**config.mk**
```make
export PLATFORM = asap7
export DESIGN_NAME = rf_access_sequencer
export DESIGN_NICKNAME = d
export VERILOG_FILES = /design/src/rtl/rf_access_sequencer_pkg.sv /design/src/rtl/rf_wb_timer.sv /design/src/rtl/rf_access_sequencer.sv
export SDC_FILE = /design/constraint.sdc
export NUM_CORES = 1
export LEC_CHECK = 0
export ABC_AREA = 1
export BUFFER_PORTS_ARGS = -buffer_cell BUFx2_ASAP7_75t_R
export CAP_MARGIN = 25
export CORE_ASPECT_RATIO = 2
export CORE_MARGIN = 1.2
export CORE_UTILIZATION = 40
export CORNER = WC
export CTS_CLUSTER_SIZE = 25
export DETAILED_ROUTE_END_ITERATION = 10
export GPL_TIMING_DRIVEN = 0
export PLACE_DENSITY = 0.67
export SETUP_SLACK_MARGIN = 20.0
export SYNTH_ARGS = -nofsm -noshare
export SYNTH_HDL_FRONTEND = slang
export SYNTH_SLANG_ARGS = --single-unit
```
**constraint.sdc**
```tcl
# times in ps, capacitances in fF
create_clock -name i_clk -period 1140 [get_ports i_clk]
set_input_delay 114 -clock i_clk [delete_from_list [all_inputs] [get_ports i_clk]]
set_output_delay 114 -clock i_clk [all_outputs]
set_load 5 [all_outputs]
```
**src/rtl/rf_access_sequencer_pkg.sv**
```systemverilog
// ---------------------------------------------------------------------------
// rf_access_sequencer_pkg
//   Shared constants for the register-file access sequencer: default data and
//   address widths of the 32x32 dual-read register file, and the 3-bit state
//   encoding used by the sequencer FSM.
// ---------------------------------------------------------------------------
package rf_access_sequencer_pkg;

  // Default register file geometry: 32 registers of 32 bits.
  localparam int RF_DATA_WIDTH = 32;
  localparam int RF_ADDR_WIDTH = 5;

  // FSM state encoding.
  localparam int STATE_WIDTH = 3;

  localparam logic [STATE_WIDTH-1:0] ST_IDLE    = 3'd0;
  localparam logic [STATE_WIDTH-1:0] ST_RD      = 3'd1;
  localparam logic [STATE_WIDTH-1:0] ST_WAIT_WB = 3'd2;
  localparam logic [STATE_WIDTH-1:0] ST_WR      = 3'd3;
  localparam logic [STATE_WIDTH-1:0] ST_FIN     = 3'd4;

  // A request is in flight in every state except IDLE.
  function automatic logic is_busy_state(input logic [STATE_WIDTH-1:0] state);
    return state != ST_IDLE;
  endfunction

endpackage

```
**src/rtl/rf_wb_timer.sv**
```systemverilog
// ---------------------------------------------------------------------------
// rf_wb_timer
//   Counts the cycles spent waiting for a write-back value. The count is held
//   at zero while i_clear is high and advances while i_en is high. o_expire
//   flags the last permitted waiting cycle (count == WB_TIMEOUT-1).
//
// Ports:
//   i_clk     clock
//   i_rst_n   asynchronous active-low reset
//   i_clear   force the count back to zero (has priority over i_en)
//   i_en      advance the count by one
//   o_expire  count has reached WB_TIMEOUT-1
// ---------------------------------------------------------------------------
module rf_wb_timer #(
  parameter int WB_TIMEOUT = 16
) (
  input  logic i_clk,
  input  logic i_rst_n,
  input  logic i_clear,
  input  logic i_en,
  output logic o_expire
);

  localparam int CNT_WIDTH = $clog2(WB_TIMEOUT);
  localparam logic [CNT_WIDTH-1:0] LAST_COUNT = CNT_WIDTH'(WB_TIMEOUT - 1);

  logic [CNT_WIDTH-1:0] r_count;

  // The count stops at LAST_COUNT so it can never wrap back to zero if the
  // enable were to stay high past expiry.
  always_ff @(posedge i_clk or negedge i_rst_n) begin
    if (!i_rst_n) begin
      r_count <= '0;
    end else if (i_clear) begin
      r_count <= '0;
    end else if (i_en && (r_count != LAST_COUNT)) begin
      r_count <= r_count + CNT_WIDTH'(1);
    end
  end

  assign o_expire = (r_count == LAST_COUNT);

endmodule

```
**src/rtl/rf_access_sequencer.sv**
```systemverilog
// ---------------------------------------------------------------------------
// rf_access_sequencer
//   Initiator side of the 32x32 dual-read register file interface. A START
//   request latches rs/rt/rd/wb_en, performs one READ cycle latching both
//   source operands, optionally waits for a write-back value (bounded by
//   WB_TIMEOUT cycles) and then issues one WRITE cycle. READ and WRITE are
//   decoded from mutually exclusive states so they are never high together.
//
// Ports:
//   i_clk, i_rst_n            clock, asynchronous active-low reset
//   i_start                   request pulse, accepted only in IDLE
//   i_rs, i_rt, i_rd          source 1, source 2 and destination addresses
//   i_wb_en                   request includes a write-back
//   i_wb_valid, i_wb_data     write-back handshake and value
//   i_rf_data_r1/_r2          register file read data
//   o_rf_read, o_rf_write     register file strobes
//   o_rf_addr_r1/_r2/_w       register file addresses (0 when strobe low)
//   o_rf_data_w               register file write data (0 when WRITE low)
//   o_op1, o_op2              latched operands
//   o_busy, o_done, o_err     in progress, completion pulse, sticky timeout
// ---------------------------------------------------------------------------
module rf_access_sequencer
  import rf_access_sequencer_pkg::*;
#(
  parameter int DATA_WIDTH       = RF_DATA_WIDTH,
  parameter int ADDR_WIDTH       = RF_ADDR_WIDTH,
  parameter int WB_TIMEOUT       = 16,
  parameter bit ZERO_REG_PROTECT = 1'b1
) (
  input  logic                  i_clk,
  input  logic                  i_rst_n,
  input  logic                  i_start,
  input  logic [ADDR_WIDTH-1:0] i_rs,
  input  logic [ADDR_WIDTH-1:0] i_rt,
  input  logic [ADDR_WIDTH-1:0] i_rd,
  input  logic                  i_wb_en,
  input  logic                  i_wb_valid,
  input  logic [DATA_WIDTH-1:0] i_wb_data,
  input  logic [DATA_WIDTH-1:0] i_rf_data_r1,
  input  logic [DATA_WIDTH-1:0] i_rf_data_r2,
  output logic                  o_rf_read,
  output logic                  o_rf_write,
  output logic [ADDR_WIDTH-1:0] o_rf_addr_r1,
  output logic [ADDR_WIDTH-1:0] o_rf_addr_r2,
  output logic [ADDR_WIDTH-1:0] o_rf_addr_w,
  output logic [DATA_WIDTH-1:0] o_rf_data_w,
  output logic [DATA_WIDTH-1:0] o_op1,
  output logic [DATA_WIDTH-1:0] o_op2,
  output logic                  o_busy,
  output logic                  o_done,
  output logic                  o_err
);

  logic [STATE_WIDTH-1:0] r_state;
  logic [STATE_WIDTH-1:0] w_next_state;

  logic [ADDR_WIDTH-1:0]  r_rs;
  logic [ADDR_WIDTH-1:0]  r_rt;
  logic [ADDR_WIDTH-1:0]  r_rd;
  logic                   r_wb_en;
  logic [DATA_WIDTH-1:0]  r_wdata;
  logic [DATA_WIDTH-1:0]  r_op1;
  logic [DATA_WIDTH-1:0]  r_op2;
  logic                   r_err;

  logic                   w_accept;
  logic                   w_in_rd;
  logic                   w_in_wait;
  logic                   w_in_wr;
  logic                   w_skip_write;
  logic                   w_timer_expire;
  logic                   w_timeout;

  assign w_accept  = (r_state == ST_IDLE) && i_start;
  assign w_in_rd   = (r_state == ST_RD);
  assign w_in_wait = (r_state == ST_WAIT_WB);
  assign w_in_wr   = (r_state == ST_WR);

  // Writes to r0 are dropped when protection is enabled; the request still
  // completes with a DONE pulse.
  assign w_skip_write = ZERO_REG_PROTECT && (r_rd == '0);

  // A valid write-back arriving on the expiry cycle takes precedence.
  assign w_timeout = w_in_wait && !i_wb_valid && w_timer_expire;

  // The timer restarts from zero on every entry into WAIT_WB.
  rf_wb_timer #(
    .WB_TIMEOUT (WB_TIMEOUT)
  ) u_wb_timer (
    .i_clk    (i_clk),
    .i_rst_n  (i_rst_n),
    .i_clear  (!w_in_wait),
    .i_en     (w_in_wait),
    .o_expire (w_timer_expire)
  );

  // Next-state decode. RD and WR each last exactly one cycle.
  always_comb begin
    w_next_state = r_state;
    case (r_state)
      ST_IDLE:    if (i_start) w_next_state = ST_RD;
      ST_RD:      w_next_state = r_wb_en ? ST_WAIT_WB : ST_FIN;
      ST_WAIT_WB: begin
        if (i_wb_valid) begin
          w_next_state = w_skip_write ? ST_FIN : ST_WR;
        end else if (w_timer_expire) begin
          w_next_state = ST_FIN;
        end
      end
      ST_WR:      w_next_state = ST_FIN;
      ST_FIN:     w_next_state = ST_IDLE;
      default:    w_next_state = ST_IDLE;
    endcase
  end

  always_ff @(posedge i_clk or negedge i_rst_n) begin
    if (!i_rst_n) begin
      r_state <= ST_IDLE;
    end else begin
      r_state <= w_next_state;
    end
  end

  // Request fields are captured once per accepted START and held for the
  // whole request so input changes mid-request have no effect.
  always_ff @(posedge i_clk or negedge i_rst_n) begin
    if (!i_rst_n) begin
      r_rs    <= '0;
      r_rt    <= '0;
      r_rd    <= '0;
      r_wb_en <= 1'b0;
    end else if (w_accept) begin
      r_rs    <= i_rs;
      r_rt    <= i_rt;
      r_rd    <= i_rd;
      r_wb_en <= i_wb_en;
    end
  end

  // Operands are sampled at the edge that leaves RD and are held until the
  // next RD exit; the write-back value is captured only on WB_VALID.
  always_ff @(posedge i_clk or negedge i_rst_n) begin
    if (!i_rst_n) begin
      r_op1   <= '0;
      r_op2   <= '0;
      r_wdata <= '0;
    end else begin
      if (w_in_rd) begin
        r_op1 <= i_rf_data_r1;
        r_op2 <= i_rf_data_r2;
      end
      if (w_in_wait && i_wb_valid) begin
        r_wdata <= i_wb_data;
      end
    end
  end

  // ERR is sticky across IDLE and only cleared by the next accepted START.
  always_ff @(posedge i_clk or negedge i_rst_n) begin
    if (!i_rst_n) begin
      r_err <= 1'b0;
    end else if (w_accept) begin
      r_err <= 1'b0;
    end else if (w_timeout) begin
      r_err <= 1'b1;
    end
  end

  // Strobes decode straight from state; addresses and data are gated to 0
  // whenever their strobe is low.
  assign o_rf_read    = w_in_rd;
  assign o_rf_write   = w_in_wr;
  assign o_rf_addr_r1 = w_in_rd ? r_rs : '0;
  assign o_rf_addr_r2 = w_in_rd ? r_rt : '0;
  assign o_rf_addr_w  = w_in_wr ? r_rd : '0;
  assign o_rf_data_w  = w_in_wr ? r_wdata : '0;
  assign o_op1        = r_op1;
  assign o_op2        = r_op2;
  assign o_busy       = is_busy_state(r_state);
  assign o_done       = (r_state == ST_FIN);
  assign o_err        = r_err;

endmodule

```
Word level (Yosys, flattened, before mapping)
Index checks and enable logic that the tools add are counted.
{"block": "op_classes", "reduce_logical": 11, "n_eq_ne": 9, "add_sub_neg": 1, "mux": 14}
{"cell": "32-bit two-way mux", "count": 1}
{"cell": "3-bit two-way mux", "count": 5}
{"cell": "5-bit two-way mux", "count": 3}
{"cell": "3-bit case mux with 4 select lines", "count": 1}
{"cell": "4-bit two-way mux", "count": 2}
{"cell": "3-bit by 2-bit == test with 1-bit output, second input constant", "count": 2}
{"cell": "1-bit logical AND", "count": 5}
{"cell": "5-bit logical NOT", "count": 1}
{"cell": "4-bit by 1-bit adder with 4-bit output, second input constant", "count": 1}
{"cell": "4-bit == test, second input constant", "count": 1}
{"cell": "2-bit inequality test, second input constant", "count": 2}
{"cell": "4-bit inequality test, second input constant", "count": 1}
{"cell": "3-bit by 1-bit == test with 1-bit output, second input constant", "count": 1}
{"cell": "3-bit == test, second input constant", "count": 1}
{"cell": "3-bit logical NOT", "count": 1}
{"cell": "3-bit inequality test, second input constant", "count": 1}
{"cell": "3-bit nonzero test", "count": 1}
{"cell": "1-bit two-way mux", "count": 2}
{"cell": "2-bit AND reduction", "count": 1}
{"cell": "2-bit nonzero test", "count": 1}
{"cell": "1-bit logical NOT", "count": 1}
{"block": "totals", "reg_bits": 120, "wordCells": 45, "output_inout_bits": 116, "inputBits": 116}

Longest topological paths before layout
Gate-level depths: netlist of run 1.
{"block": "depth", "ltp_word": 5, "depth_mapped": 7, "mapped_depth_nobuf": 6}

By module
Synthesis of run 1 repeated with hierarchy kept, for this count alone.
{"block": "unflattened", "cells_unflattened": 594, "hier_area_um2": 83.223}
{"module": "rf_access_sequencer", "area_per_inst_um2": 79.344, "cells_per_inst": 568, "n_inst": 1, "seq_area_each_um2": 43.973}
{"module": "rf_wb_timer", "area_per_inst_um2": 3.878, "cells_per_inst": 26, "n_inst": 1, "seq_area_each_um2": 1.516}

Least setup slack after synthesis of run 1
OpenSTA, ideal clock, no wires.
{"block": "synth_path", "path_kind": "register to output", "start": "register r_state[1]", "end": "output port o_rf_addr_r1[0]", "t_arrival_ps": 352.4, "path_stages_with_launch": 6, "slack_ps": 673.6, "cell_sequence": "DFFASRHQNx1 -> INVx2 -> OR3x2 -> BUFx3 -> BUFx3 -> NOR2x1"}
{"block": "synth_via", "elab_chain_len": 2}
{"item": "start, declared", "line": "rf_access_sequencer.sv:54", "text": "logic [STATE_WIDTH-1:0] r_state;"}
{"item": "start signal, assigned", "line": "rf_access_sequencer.sv:120", "text": "r_state <= w_next_state;"}
{"item": "3-bit by 1-bit == test with 1-bit output", "line": "rf_access_sequencer.sv:75", "text": "assign w_in_rd = (r_state == ST_RD);"}
{"item": "5-bit two-way mux", "line": "rf_access_sequencer.sv:173", "text": "assign o_rf_addr_r1 = w_in_rd ? r_rs : '0;"}
{"item": "end, declared", "line": "rf_access_sequencer.sv:43", "text": "output logic [ADDR_WIDTH-1:0] o_rf_addr_r1,"}
No other way between the ends.

Worst setup path after layout of run 1
{"block": "layout_path", "start": "register r_state[1]", "end": "output port o_rf_addr_r1[3]"}
Same word-level chain as after synthesis.

==> results of run 1 <==
[timing repair]
item | CTS | global route
hold buffers | 1 | 0
endpoints found under the setup margin | 0 | 0
endpoints found under the hold margin | 7 | 0
[final cells by class]
class                   instances  share of cell area
well taps                     148             0.03739
multi-input cells             308              0.2462
clock inverters                 4            0.002779
inverters                     114             0.04346
repair buffers                233              0.1539
flip-flops and latches        120              0.3941
tie cells                     120             0.04548
clock buffers                  27             0.04358
plain buffers                  32             0.03310
[cells in the final DEF (no fill, tap or decap), types with 2 or more instances in the layout]
master,n
DFFASRHQNx1,120
AO21x2,45
NOR2x1,16
AND3x1,39
TIEHIx1,120
OA21x2,12
NAND2x1,17
BUFx2,244
INVx1,112
BUFx10,20
AO21x1,59
BUFx24,2
OAI21x1,3
INVx3,2
INVx2,2
AOI21x1,7
AND2x2,100
NAND3x1,2
INVx4,2
BUFx3,11
BUFx6f,2
BUFx8,4
BUFx12f,6
OR2x2,2
[power by group]
part | switching, W | leakage [nW] | internal [W]
clock | 0.0000383 | 107 | 0.0000715
sequential | 0.0000164 | 276 | 0.000161
combinational | 0.000157 | 858 | 0.000133
[registers in the layout, summed over array words and instances (netlist names)]
register	flops
r_wdata	32
r_rs	5
o_op2	32
r_rd	5
u_wb_timer.r_count	4
o_err	1
r_wb_en	1
r_rt	5
r_state	3
o_op1	32
[metal layers]
| metal | track usage | share of wire | up-vias |
|---|---|---|---|
| M1 | - | - | 2381 |
| M2 | 0.1719 | 0.35 | 3259 |
| M3 | 0.1769 | 0.47 | 380 |
| M4 | 0.03744 | 0.097 | 119 |
| M5 | 0.05290 | 0.081 | 0 |
| M6 | 0 | 0 | 0 |
| M7 | 0 | 0 | - |
[through the flow]
step           cell area (µm²)  cells  power (W)  setup WS [ps]
2_1_floorplan            87.99    694  0.0004066          673.6
6_report                 115.4   1106  0.0005785          499.2
4_1_cts                  115.4   1106  0.0005839          488.9
3_3_place_gp             109.1   1072  0.0004703          628.6
3_5_place_dp             110.0   1074  0.0004727          626.8
5_1_grt                  115.4   1106  0.0006004          475.6
[final timing paths]
kind	cells past startpoint	slack, ps	to	start
setup / recovery	6	499	o_rf_addr_r1[3]	r_state[1]
hold / removal	2	20	o_op1[24]	i_rf_data_r1[24]
setup reg to reg	5	728	r_rs[1]	r_state[2]
hold reg to reg	1	85	o_err	o_err
max in group asynchronous	3	979	r_rd[2]	i_rst_n
min in group asynchronous	2	26	o_op1[9]	i_rst_n
[cell families after synthesis]
family / synth area share
compound gates: 0.1467
buf+inv: 0.1067
flops: 0.5495
other cells: 0.0005284
simple gates: 0.1965
[worst max-delay path, delay by kind of cell, from the launching register on]
kind | cells | cell delay [ps]
buffers and inverters | 4 | 182
DFF | 1 | 123
and+or+nand+nor | 2 | 94
==> summary.txt, run 1 <==
Logic synthesis
  • Yosys top cell area share: 0.5495
  • Synth cell types: 26
  • Top-count cell post-synth: DFFASRHQNx1
  • Top post-synthesis cells by area: DFFASRHQNx1 55%, AND2x2 11%, AO21x1 6.2%
  • Synthesized area: 82.79 µm²
  • Mapped Cells: 575
  • FF+latch count, synth: 120
  • Yosys warns: 1
  • Main synth FF type: DFFASRHQNx1
  • Average cell area after synthesis: 0.1440 µm²
  • Biggest area consumer among synthesized cells: DFFASRHQNx1
  • Most instantiated cells after synthesis: 120 x DFFASRHQNx1, 112 x INVx1, 100 x AND2x2
  • Sequential fraction of the synthesis area: 0.5495
  • Fraction of registers with async set/reset: 1.000

Setup path
  • Crit. End Element: output pin
  • Worst path arrival time: 527 ps
  • CP Max Fanout: 10
  • Worst path required time: 1026 ps
  • Most frequent CP cell: BUFx3
  • Largest stage delay on the critical path: 123 ps
  • Crit-path cells: INVx2 > OR3x2 > BUFx3 > BUFx3 > NOR2x1 > BUFx2
  • Critical Path Source Type: flip-flop
  • Slowest CP cell: DFFASRHQNx1
  • Crit path kind: reg2out

Place
  • Placer Congestion: 0.5433
  • Buffers on Ports: 230
  • Post-DP HPWL: 1631 µm

STA
  • Least-Margin Pin Slew: 114.4 ps
  • Finish-stage setup viols: 0
  • Fmax: 1.561 GHz
  • Hold WS: 20.46 ps
  • Fin crit share: 0.5621
  • Fin. Hold Viols: 0
  • Period minus WS final: 640.8 ps
  • Final Skew: 8.444 ps
  • Setup TNS: 0 ps
  • Max Slew Vio Count: 0
  • Relative max-transition margin: 0.6424
  • Unrepaired setup endpoints after global routing: false

Route
  • Routed M3 length: 970 µm
  • Total number of vias: 6139
  • Wire per inst: 1.851 µm
  • DR vias/cell: 5.551
  • First-pass detailed-route iteration total: 3
  • Initial detailed-routing violation count: 107
  • DR WL M4: 198 µm
  • ANT nets after route: 0
  • DRT M2 WL: 713 µm
  • DRC errors left: 0
  • Final WL: 2047 µm

Clock network
  • Inserted Clock Buffers: 17
  • Root Buffer: BUFx4
  • # resized after CTS: 0
  • Clk Latency, worst-skew pair: 125 ps
  • Clk slew on worst S/H paths: 21 ps
  • Clk sinks: 120
  • CTS tree: built
  • H-tree levels: 4
  • Post-CTS Setup Inserts: 0
  • CTS Buffer Depth: 2

Floorplanning
  • Initial Util: 0.4103
  • Core area: 201.8 µm²
  • Die Ht: 22.74 µm
  • I/O pins: 232
  • Rows: 74
  • Chip width: 12.57 µm
  • Die footprint: 285.9 µm²

Layout
  • Sequential Area: 45.49 µm²
  • Final Util: 0.5720
  • Area Growth Syn to Fin: 39.42%
  • Share of cells above drive strength 1: 0.4812
  • Number of fill cells: 1163
  • Multi-input gate area: 28.42 µm²
  • # diodes: 0
  • Final nets: 1062

Global routing
  • Total grt overflow: 0
  • Largest net degree at the start of global routing: 46
  • First-pass GRT wire length: 3186 µm
  • Gr usage total: 0.08903
  • Number of global-route vias before repair: 6061

Power and ir drop
  • Power density over the cells: 5012 nW/µm²
  • Static leakage: 1241 nW
  • Max VDD drop: 1792 µV

Hold path
  • Hold Path Class: in2reg

Run
  • Max-capacitance violation count: 0

Run status
  • Outcome: finished, final reports clean
Power figures use the tool's default switching activity.
==> inputs of run 2 (changes only) <==
clock period = 650 ps   (was 1140 ps; I/O delays follow)
==> run 2 against run 1 <==
  * Setup slack got worse by 440 ps
  * Design area rose by 12%
  * Critical path depth did not move
  * Via count rose by 14%
  * Clock-buffer cell count did not move
==> summary.txt, run 2 (same netlist as run 1, synthesis figures left out) <==
Run status
  • Outcome: finished, final reports clean

Run
  • Max-capacitance violation count: 0 (unchanged)

Setup path
  • Crit. End Element: output pin
  • R2R Path Start: r_state[2]
  • Reg2reg path depth: 5 (unchanged)
  • Reg-to-Reg End: r_rs[1]
  • Crit-path cells: INVx2 > OR3x2 > BUFx3 > BUFx3 > NOR2x1 > BUFx2
  • Slowest CP cell: DFFASRHQNx1
  • CP Max Fanout: 10 (unchanged)
  • Worst path arrival time: 527 ps (about the same)
  • CP Buf/Inv Count: 4 (unchanged)
  • Worst path required time: 585 ps (-441 ps)
  • Largest stage delay on the critical path: 123 ps (about the same)
  • Critical Path Source Type: flip-flop
  • Critical path's top delay family: buffers and inverters
  • R2r setup slk: 238 ps (-490 ps)
  • Most frequent CP cell: BUFx3
  • Crit path kind: reg2out
  • Critical Path Stages: 6 (unchanged)
  • Critical Path Source: r_state[1]

Clock network
  • Root Buffer: BUFx4
  • CTS tree: built
  • Clk sinks: 120 (unchanged)
  • Clk slew on worst S/H paths: 21 ps (about the same)
  • Inserted Clock Buffers: 17 (unchanged)
  • Post-CTS Setup Inserts: 0 (unchanged)
  • H-tree levels: 4 (unchanged)
  • # resized after CTS: 0 (unchanged)
  • CTS Buffer Depth: 2 (unchanged)
  • Clk Latency, worst-skew pair: 124 ps (about the same)
  • # hold bufs at CTS: 166 (+165)

Hold path
  • Hold depth: 3 (+1)
  • Hold Path Class: in2reg
  • Min-delay src: i_start
  • Hold path endpoint: r_rd[3]

Route
  • DRC errors left: 0 (unchanged)
  • Wire per inst: 1.728 µm (-6.6%)
  • Initial detailed-routing violation count: 86 (-20%)
  • First-pass detailed-route iteration total: 3 (unchanged)
  • Total number of vias: 7015 (+14%)
  • ANT nets after route: 0 (unchanged)
  • Final WL: 2236 µm (+9.2%)
  • DR vias/cell: 5.421 (-2.3%)

STA
  • Final Skew: 8.310 ps (-0.1336 ps)
  • Period minus WS final: 592.0 ps
  • Finish-stage setup viols: 0 (unchanged)
  • Least-Margin Pin Slew: 219.1 ps (+104.7 ps)
  • Max Slew Vio Count: 0 (unchanged)
  • Fin crit share: 0.9107
  • Fmax: 1.689 GHz
  • Unrepaired setup endpoints after global routing: false
  • Relative max-transition margin: 0.3152 (-0.3272)
  • Setup TNS: 0 ps (unchanged)
  • Fin. Hold Viols: 0 (unchanged)

Place
  • Area after DPL: 110.0 µm² (unchanged)
  • Post-DP HPWL: 1631 µm (unchanged)
  • Placer Congestion: 0.5433 (unchanged)
  • Post-placement cell count: 1074 (unchanged)
  • Buffers on Ports: 230 (unchanged)

Power and ir drop
  • Static leakage: 1419 nW (+14%)
  • Power density over the cells: 8001 nW/µm² (+60%)
  • Max VDD drop: 3184 µV (+78%)

Global routing
  • Total grt overflow: 0 (unchanged)
  • Largest net degree at the start of global routing: 46 (unchanged)
  • Gr usage total: 0.09515 (+0.006119)
  • Number of global-route vias before repair: 6880 (+14%)
  • First-pass GRT wire length: 3470 µm (+8.9%)

Floorplanning
  • Die Ht: 22.74 µm (unchanged)
  • Core area: 201.8 µm² (unchanged)
  • Chip width: 12.57 µm (unchanged)
  • Rows: 74 (unchanged)
  • Initial Util: 0.4103 (unchanged)
  • I/O pins: 232 (unchanged)
  • Die footprint: 285.9 µm² (unchanged)

Layout
  • Non-filler cells, final: 1294 (+17%)
  • Share of cells above drive strength 1: 0.5663 (+0.08511)
  • Commonest non-fill, non-tap cell in the layout: BUFx2
  • Final Util: 0.6400 (+0.06793)
  • Commonest non-fill, non-tap cells in the layout: 432 x BUFx2, 120 x DFFASRHQNx1, 120 x TIEHIx1
  • Final nets: 1250 (+18%)
  • Number of fill cells: 1065 (-8.4%)
  • Finished Cell Area: 129.1 µm² (+12%)
  • Area Growth Syn to Fin: 55.97%
  • # diodes: 0 (unchanged)
==> run 2: power breakdown <==
part	internal (W)	switching [W]
combinational	0.000244	0.000283
clock	0.000125	0.0000678
sequential	0.000282	0.0000289
total	0.000652	0.000380
==> run 2: through the flow <==
stage | setup WS [ps] | total power [W] | hold slack [ps]
final | 58.04 | 0.001033 | 12.65
after global routing | 34.51 | 0.001070 | 6.232
after CTS | 47.88 | 0.001036 | 0.1158
after detailed placement | 185.8 | 0.0008282 | 85.18
after global placement | 187.6 | 0.0008240 | 84.55
after floorplan | 232.6 | 0.0007124 | 36.75
==> run 2: area by class of cell <==
class | instances | area (µm²) | share of cell area
tie | 120 | 5.249 | 0.04065
clock buffer | 27 | 5.030 | 0.03896
sequential | 120 | 45.49 | 0.3523
clock inverter | 4 | 0.3208 | 0.002484
buffer | 32 | 3.820 | 0.02958
multi-input combinational | 308 | 28.42 | 0.2201
tap | 148 | 4.316 | 0.03342
timing repair buffer | 421 | 31.46 | 0.2437
inverter | 114 | 5.016 | 0.03884
==> run 2: worst min-delay path: stages <==
cell and delay [ps]:
BUFx2 38, AND3x1 30, AO21x1 26
==> run 2: worst max-delay path by stage <==
stage,slack (ps),endpoint
after floorplan,233,o_rf_addr_r1[0]
after global placement,188,o_rf_addr_r2[3]
after detailed placement,186,o_rf_addr_r1[3]
after CTS,48,o_rf_addr_r1[3]
after global routing,35,o_rf_addr_r1[3]
final,58,o_rf_addr_r1[3]
==> run 2: routing by layer <==
metal,track usage,wire (µm)
M3,0.2054,1139
M4,0.03322,203
M6,0,0
M5,0.04265,118
M7,0,0
M2,0.1828,774
==> inputs of run 3 (changes only) <==
SYNTH_HIERARCHICAL = 1   (was unset)
SYNTH_MINIMUM_KEEP_SIZE = 0   (was unset)
==> run 3 against run 2 <==
  * Clock power up 4%
  * Die area up 0.45%
  * Global-route usage up 0.11 points
  * Critical path type unchanged
  * Sequential share of layout area down 0.63 points
  * Largest cell class unchanged
  * Design area up 1.8%
  * Final cell count up 3.2%
  * Largest power group unchanged
==> summary.txt, run 3 <==
Run status
  • Outcome: finished, final reports clean

Logic synthesis
  • Sequential fraction of the synthesis area: 0.5466 (-0.002888)
  • Yosys top cell area share: 0.5466 (-0.002888)
  • FF+latch count, synth: 120 (unchanged)
  • Top post-synthesis cells by area: DFFASRHQNx1 55%, AO21x1 11%, NOR2x1 10%
  • Biggest area consumer among synthesized cells: DFFASRHQNx1
  • Top-count cell post-synth: INVx1
  • Most instantiated cells after synthesis: 125 x INVx1, 120 x DFFASRHQNx1, 108 x AO21x1
  • Synth cell types: 28 (+7.7%)
  • Mapped Cells: 594 (+3.3%)
  • Synthesized area: 83.22 µm² (+0.53%)
  • Yosys warns: 33 (+32)
  • Main synth FF type: DFFASRHQNx1
  • Average cell area after synthesis: 0.1401 µm² (-2.7%)
  • Fraction of registers with async set/reset: 1.000 (unchanged)

Setup path
  • Most frequent CP cell: BUFx2
  • CP Buf/Inv Count: 4 (unchanged)
  • Worst path arrival time: 525 ps (-2 ps)
  • Slowest CP cell: DFFASRHQNx1
  • Largest stage delay on the critical path: 114 ps (-9 ps)
  • Crit path kind: reg2out
  • Critical path's top delay family: buffers and inverters
  • Worst path required time: 585 ps (about the same)
  • Crit. End Element: output pin
  • Critical Path Source Type: flip-flop
  • CP Max Fanout: 10 (unchanged)
  • Crit-path cells: INVx2 > AND3x1 > BUFx2 > BUFx2 > AND2x2 > BUFx2

Clock network
  • Clk Latency, worst-skew pair: 123 ps (about the same)
  • Clk slew on worst S/H paths: 20 ps (about the same)
  • CTS Buffer Depth: 2 (unchanged)
  • CTS tree: built
  • Clk sinks: 120 (unchanged)
  • Root Buffer: BUFx4
  • Inserted Clock Buffers: 17 (unchanged)
  • H-tree levels: 4 (unchanged)

Hold path
  • Hold Path Class: in2reg

STA
  • Fmax: 1.696 GHz (+0.38%)
  • Finish-stage setup viols: 0 (unchanged)
  • Fin. Hold Viols: 0 (unchanged)
  • Final Skew: 7.179 ps (-1.131 ps)
  • Least-Margin Pin Slew: 113.3 ps (-105.8 ps)
  • Setup TNS: 0 ps (unchanged)
  • Unrepaired setup endpoints after global routing: false
  • Period minus WS final: 589.7 ps (-2.221 ps)
  • Relative max-transition margin: 0.6459 (+0.3307)
  • Fin crit share: 0.9073 (-0.003417)
  • Max Slew Vio Count: 0 (unchanged)

Floorplanning
  • I/O pins: 232 (unchanged)
  • Die footprint: 287.2 µm² (+0.45%)
  • Chip width: 12.60 µm (+0.21%)
  • Die Ht: 22.80 µm (+0.24%)
  • Initial Util: 0.4103 (about the same)
  • Core area: 202.8 µm² (+0.53%)
  • Rows: 74 (unchanged)

Layout
  • Commonest non-fill, non-tap cell in the layout: BUFx2
  • Final nets: 1292 (+3.4%)
  • Sequential Area: 45.49 µm² (unchanged)
  • # diodes: 0 (unchanged)
  • Non-filler cells, final: 1336 (+3.2%)
  • Multi-input gate area: 28.88 µm² (+1.6%)
  • Share of cells above drive strength 1: 0.4832 (-0.08315)
  • Area Growth Syn to Fin: 57.95%
  • Commonest non-fill, non-tap cells in the layout: 450 x BUFx2, 125 x INVx1, 120 x DFFASRHQNx1, 120 x TIEHIx1, 108 x AO21x1
  • Number of fill cells: 995 (-6.6%)

Place
  • Post-DP HPWL: 1613 µm (-1.1%)
  • Placer Congestion: 0.5294 (-2.6%)
  • Buffers on Ports: 230 (unchanged)
  • Post-placement cell count: 1092 (+1.7%)

Global routing
  • Gr usage total: 0.09629 (+0.001140)
  • First-pass GRT wire length: 3565 µm (+2.7%)
  • Largest net degree at the start of global routing: 44 (-4.3%)
  • Total grt overflow: 0 (unchanged)
  • Number of global-route vias before repair: 7077 (+2.9%)

Power and ir drop
  • Max VDD drop: 3998 µV (+26%)
  • Power density over the cells: 7901 nW/µm² (-1.3%)
  • Static leakage: 1412 nW (-0.46%)

Run
  • Max-capacitance violation count: 0 (unchanged)

Route
  • DRC errors left: 0 (unchanged)
  • ANT nets after route: 0 (unchanged)
  • First-pass detailed-route iteration total: 2 (-1)
  • Total number of vias: 7236 (+3.2%)
  • DR vias/cell: 5.416 (about the same)
  • Initial detailed-routing violation count: 49 (-43%)
  • Wire per inst: 1.678 µm (-2.9%)
  • Final WL: 2242 µm (+0.27%)
## run 3: changes by cell type in the layout (fill, tap and decap cells not counted), sizes merged, moves of 3 or more
cell   previous run  this run
AND2            101        50
AND3             39        20
AO21            104       114
AOI21             7         4
BUF             480       505
INV             118       129
NAND2            18         7
NOR2             17       104
NOR3              0         3
OA21             12         1
## run 3: logic make-up (layout without fill, tap and decap cells)
kind of cell | count (synthesis) | after routing | share of synthesized area
compound gates | 124 | 124 | 0.1351
buf+inv | 158 | 634 | 0.1053
other cells | 2 | 120 | 0.001051
simple gates | 190 | 190 | 0.2120
flops | 120 | 120 | 0.5466
## run 3: timing repair
action                                  in CTS  in global routing
endpoints found under the setup margin       0                  1
hold buffers                               209                  3
setup buffers                                0                  1
hold endpoints to repair                   153                  3
## run 3: power by group
group / leakage, nW / total, W / switching [W] / internal [W]
clock: 112 / 0.000201 / 0.0000677 / 0.000133
sequential: 276 / 0.000342 / 0.0000559 / 0.000286
combinational: 1020 / 0.000496 / 0.000281 / 0.000214
## run 3: metrics by stage
step	hold slack (ps)	instance area [µm²]	util	setup slack (ps)	total power, W
2_1_floorplan	36.75	88.38	-	224.9	0.0007055
3_3_place_gp	85.34	109.5	0.5397	179.1	0.0008162
3_5_place_dp	86.12	110.3	0.5436	178.8	0.0008201
4_1_cts	0.1642	131.2	0.6466	39.42	0.001040
5_1_grt	3.669	131.5	0.6481	29.57	0.001077
6_report	13.12	131.5	0.6481	60.26	0.001039
## run 3: routing by layer
| metal | share of wire | global-route usage | wire [µm] |
|---|---|---|---|
| M2 | 0.34 | 0.1936 | 768 |
| M3 | 0.49 | 0.1996 | 1100 |
| M4 | 0.14 | 0.05077 | 303 |
| M5 | 0.031 | 0.02764 | 70 |
| M6 | 0 | 0 | 0 |
| M7 | 0 | 0 | 0 |
## run 3: area by class of cell
cell class / instances / share of cell area
clock buffers: 28 / 0.04059
clock inverters: 3 / 0.001886
multi-input cells: 314 / 0.2197
well taps: 148 / 0.03283
repair buffers: 445 / 0.2523
tie cells: 120 / 0.03993
flip-flops and latches: 120 / 0.3461
inverters: 126 / 0.04204
plain buffers: 32 / 0.02462
## run 3: worst paths after layout
path	start	end	slack (ps)	depth (start not counted)
min in group asynchronous	i_rst_n	o_op1[18]	17	4
min	i_wb_valid	r_state[1]	13	4
max	r_state[1]	o_rf_data_w[3]	60	6
max in group asynchronous	i_rst_n	r_state[0]	574	4
max reg2reg	r_state[2]	u_wb_timer/r_count[1]	228	5
min reg2reg	o_err	o_err	85	1
## run 3: worst reg2reg max path: cells and delay by family (launching register included)
kind                   cells  stage delay (ps)
buffers and inverters      2              104
AND/OR/NAND/NOR            3              152
flip-flops                 1              133
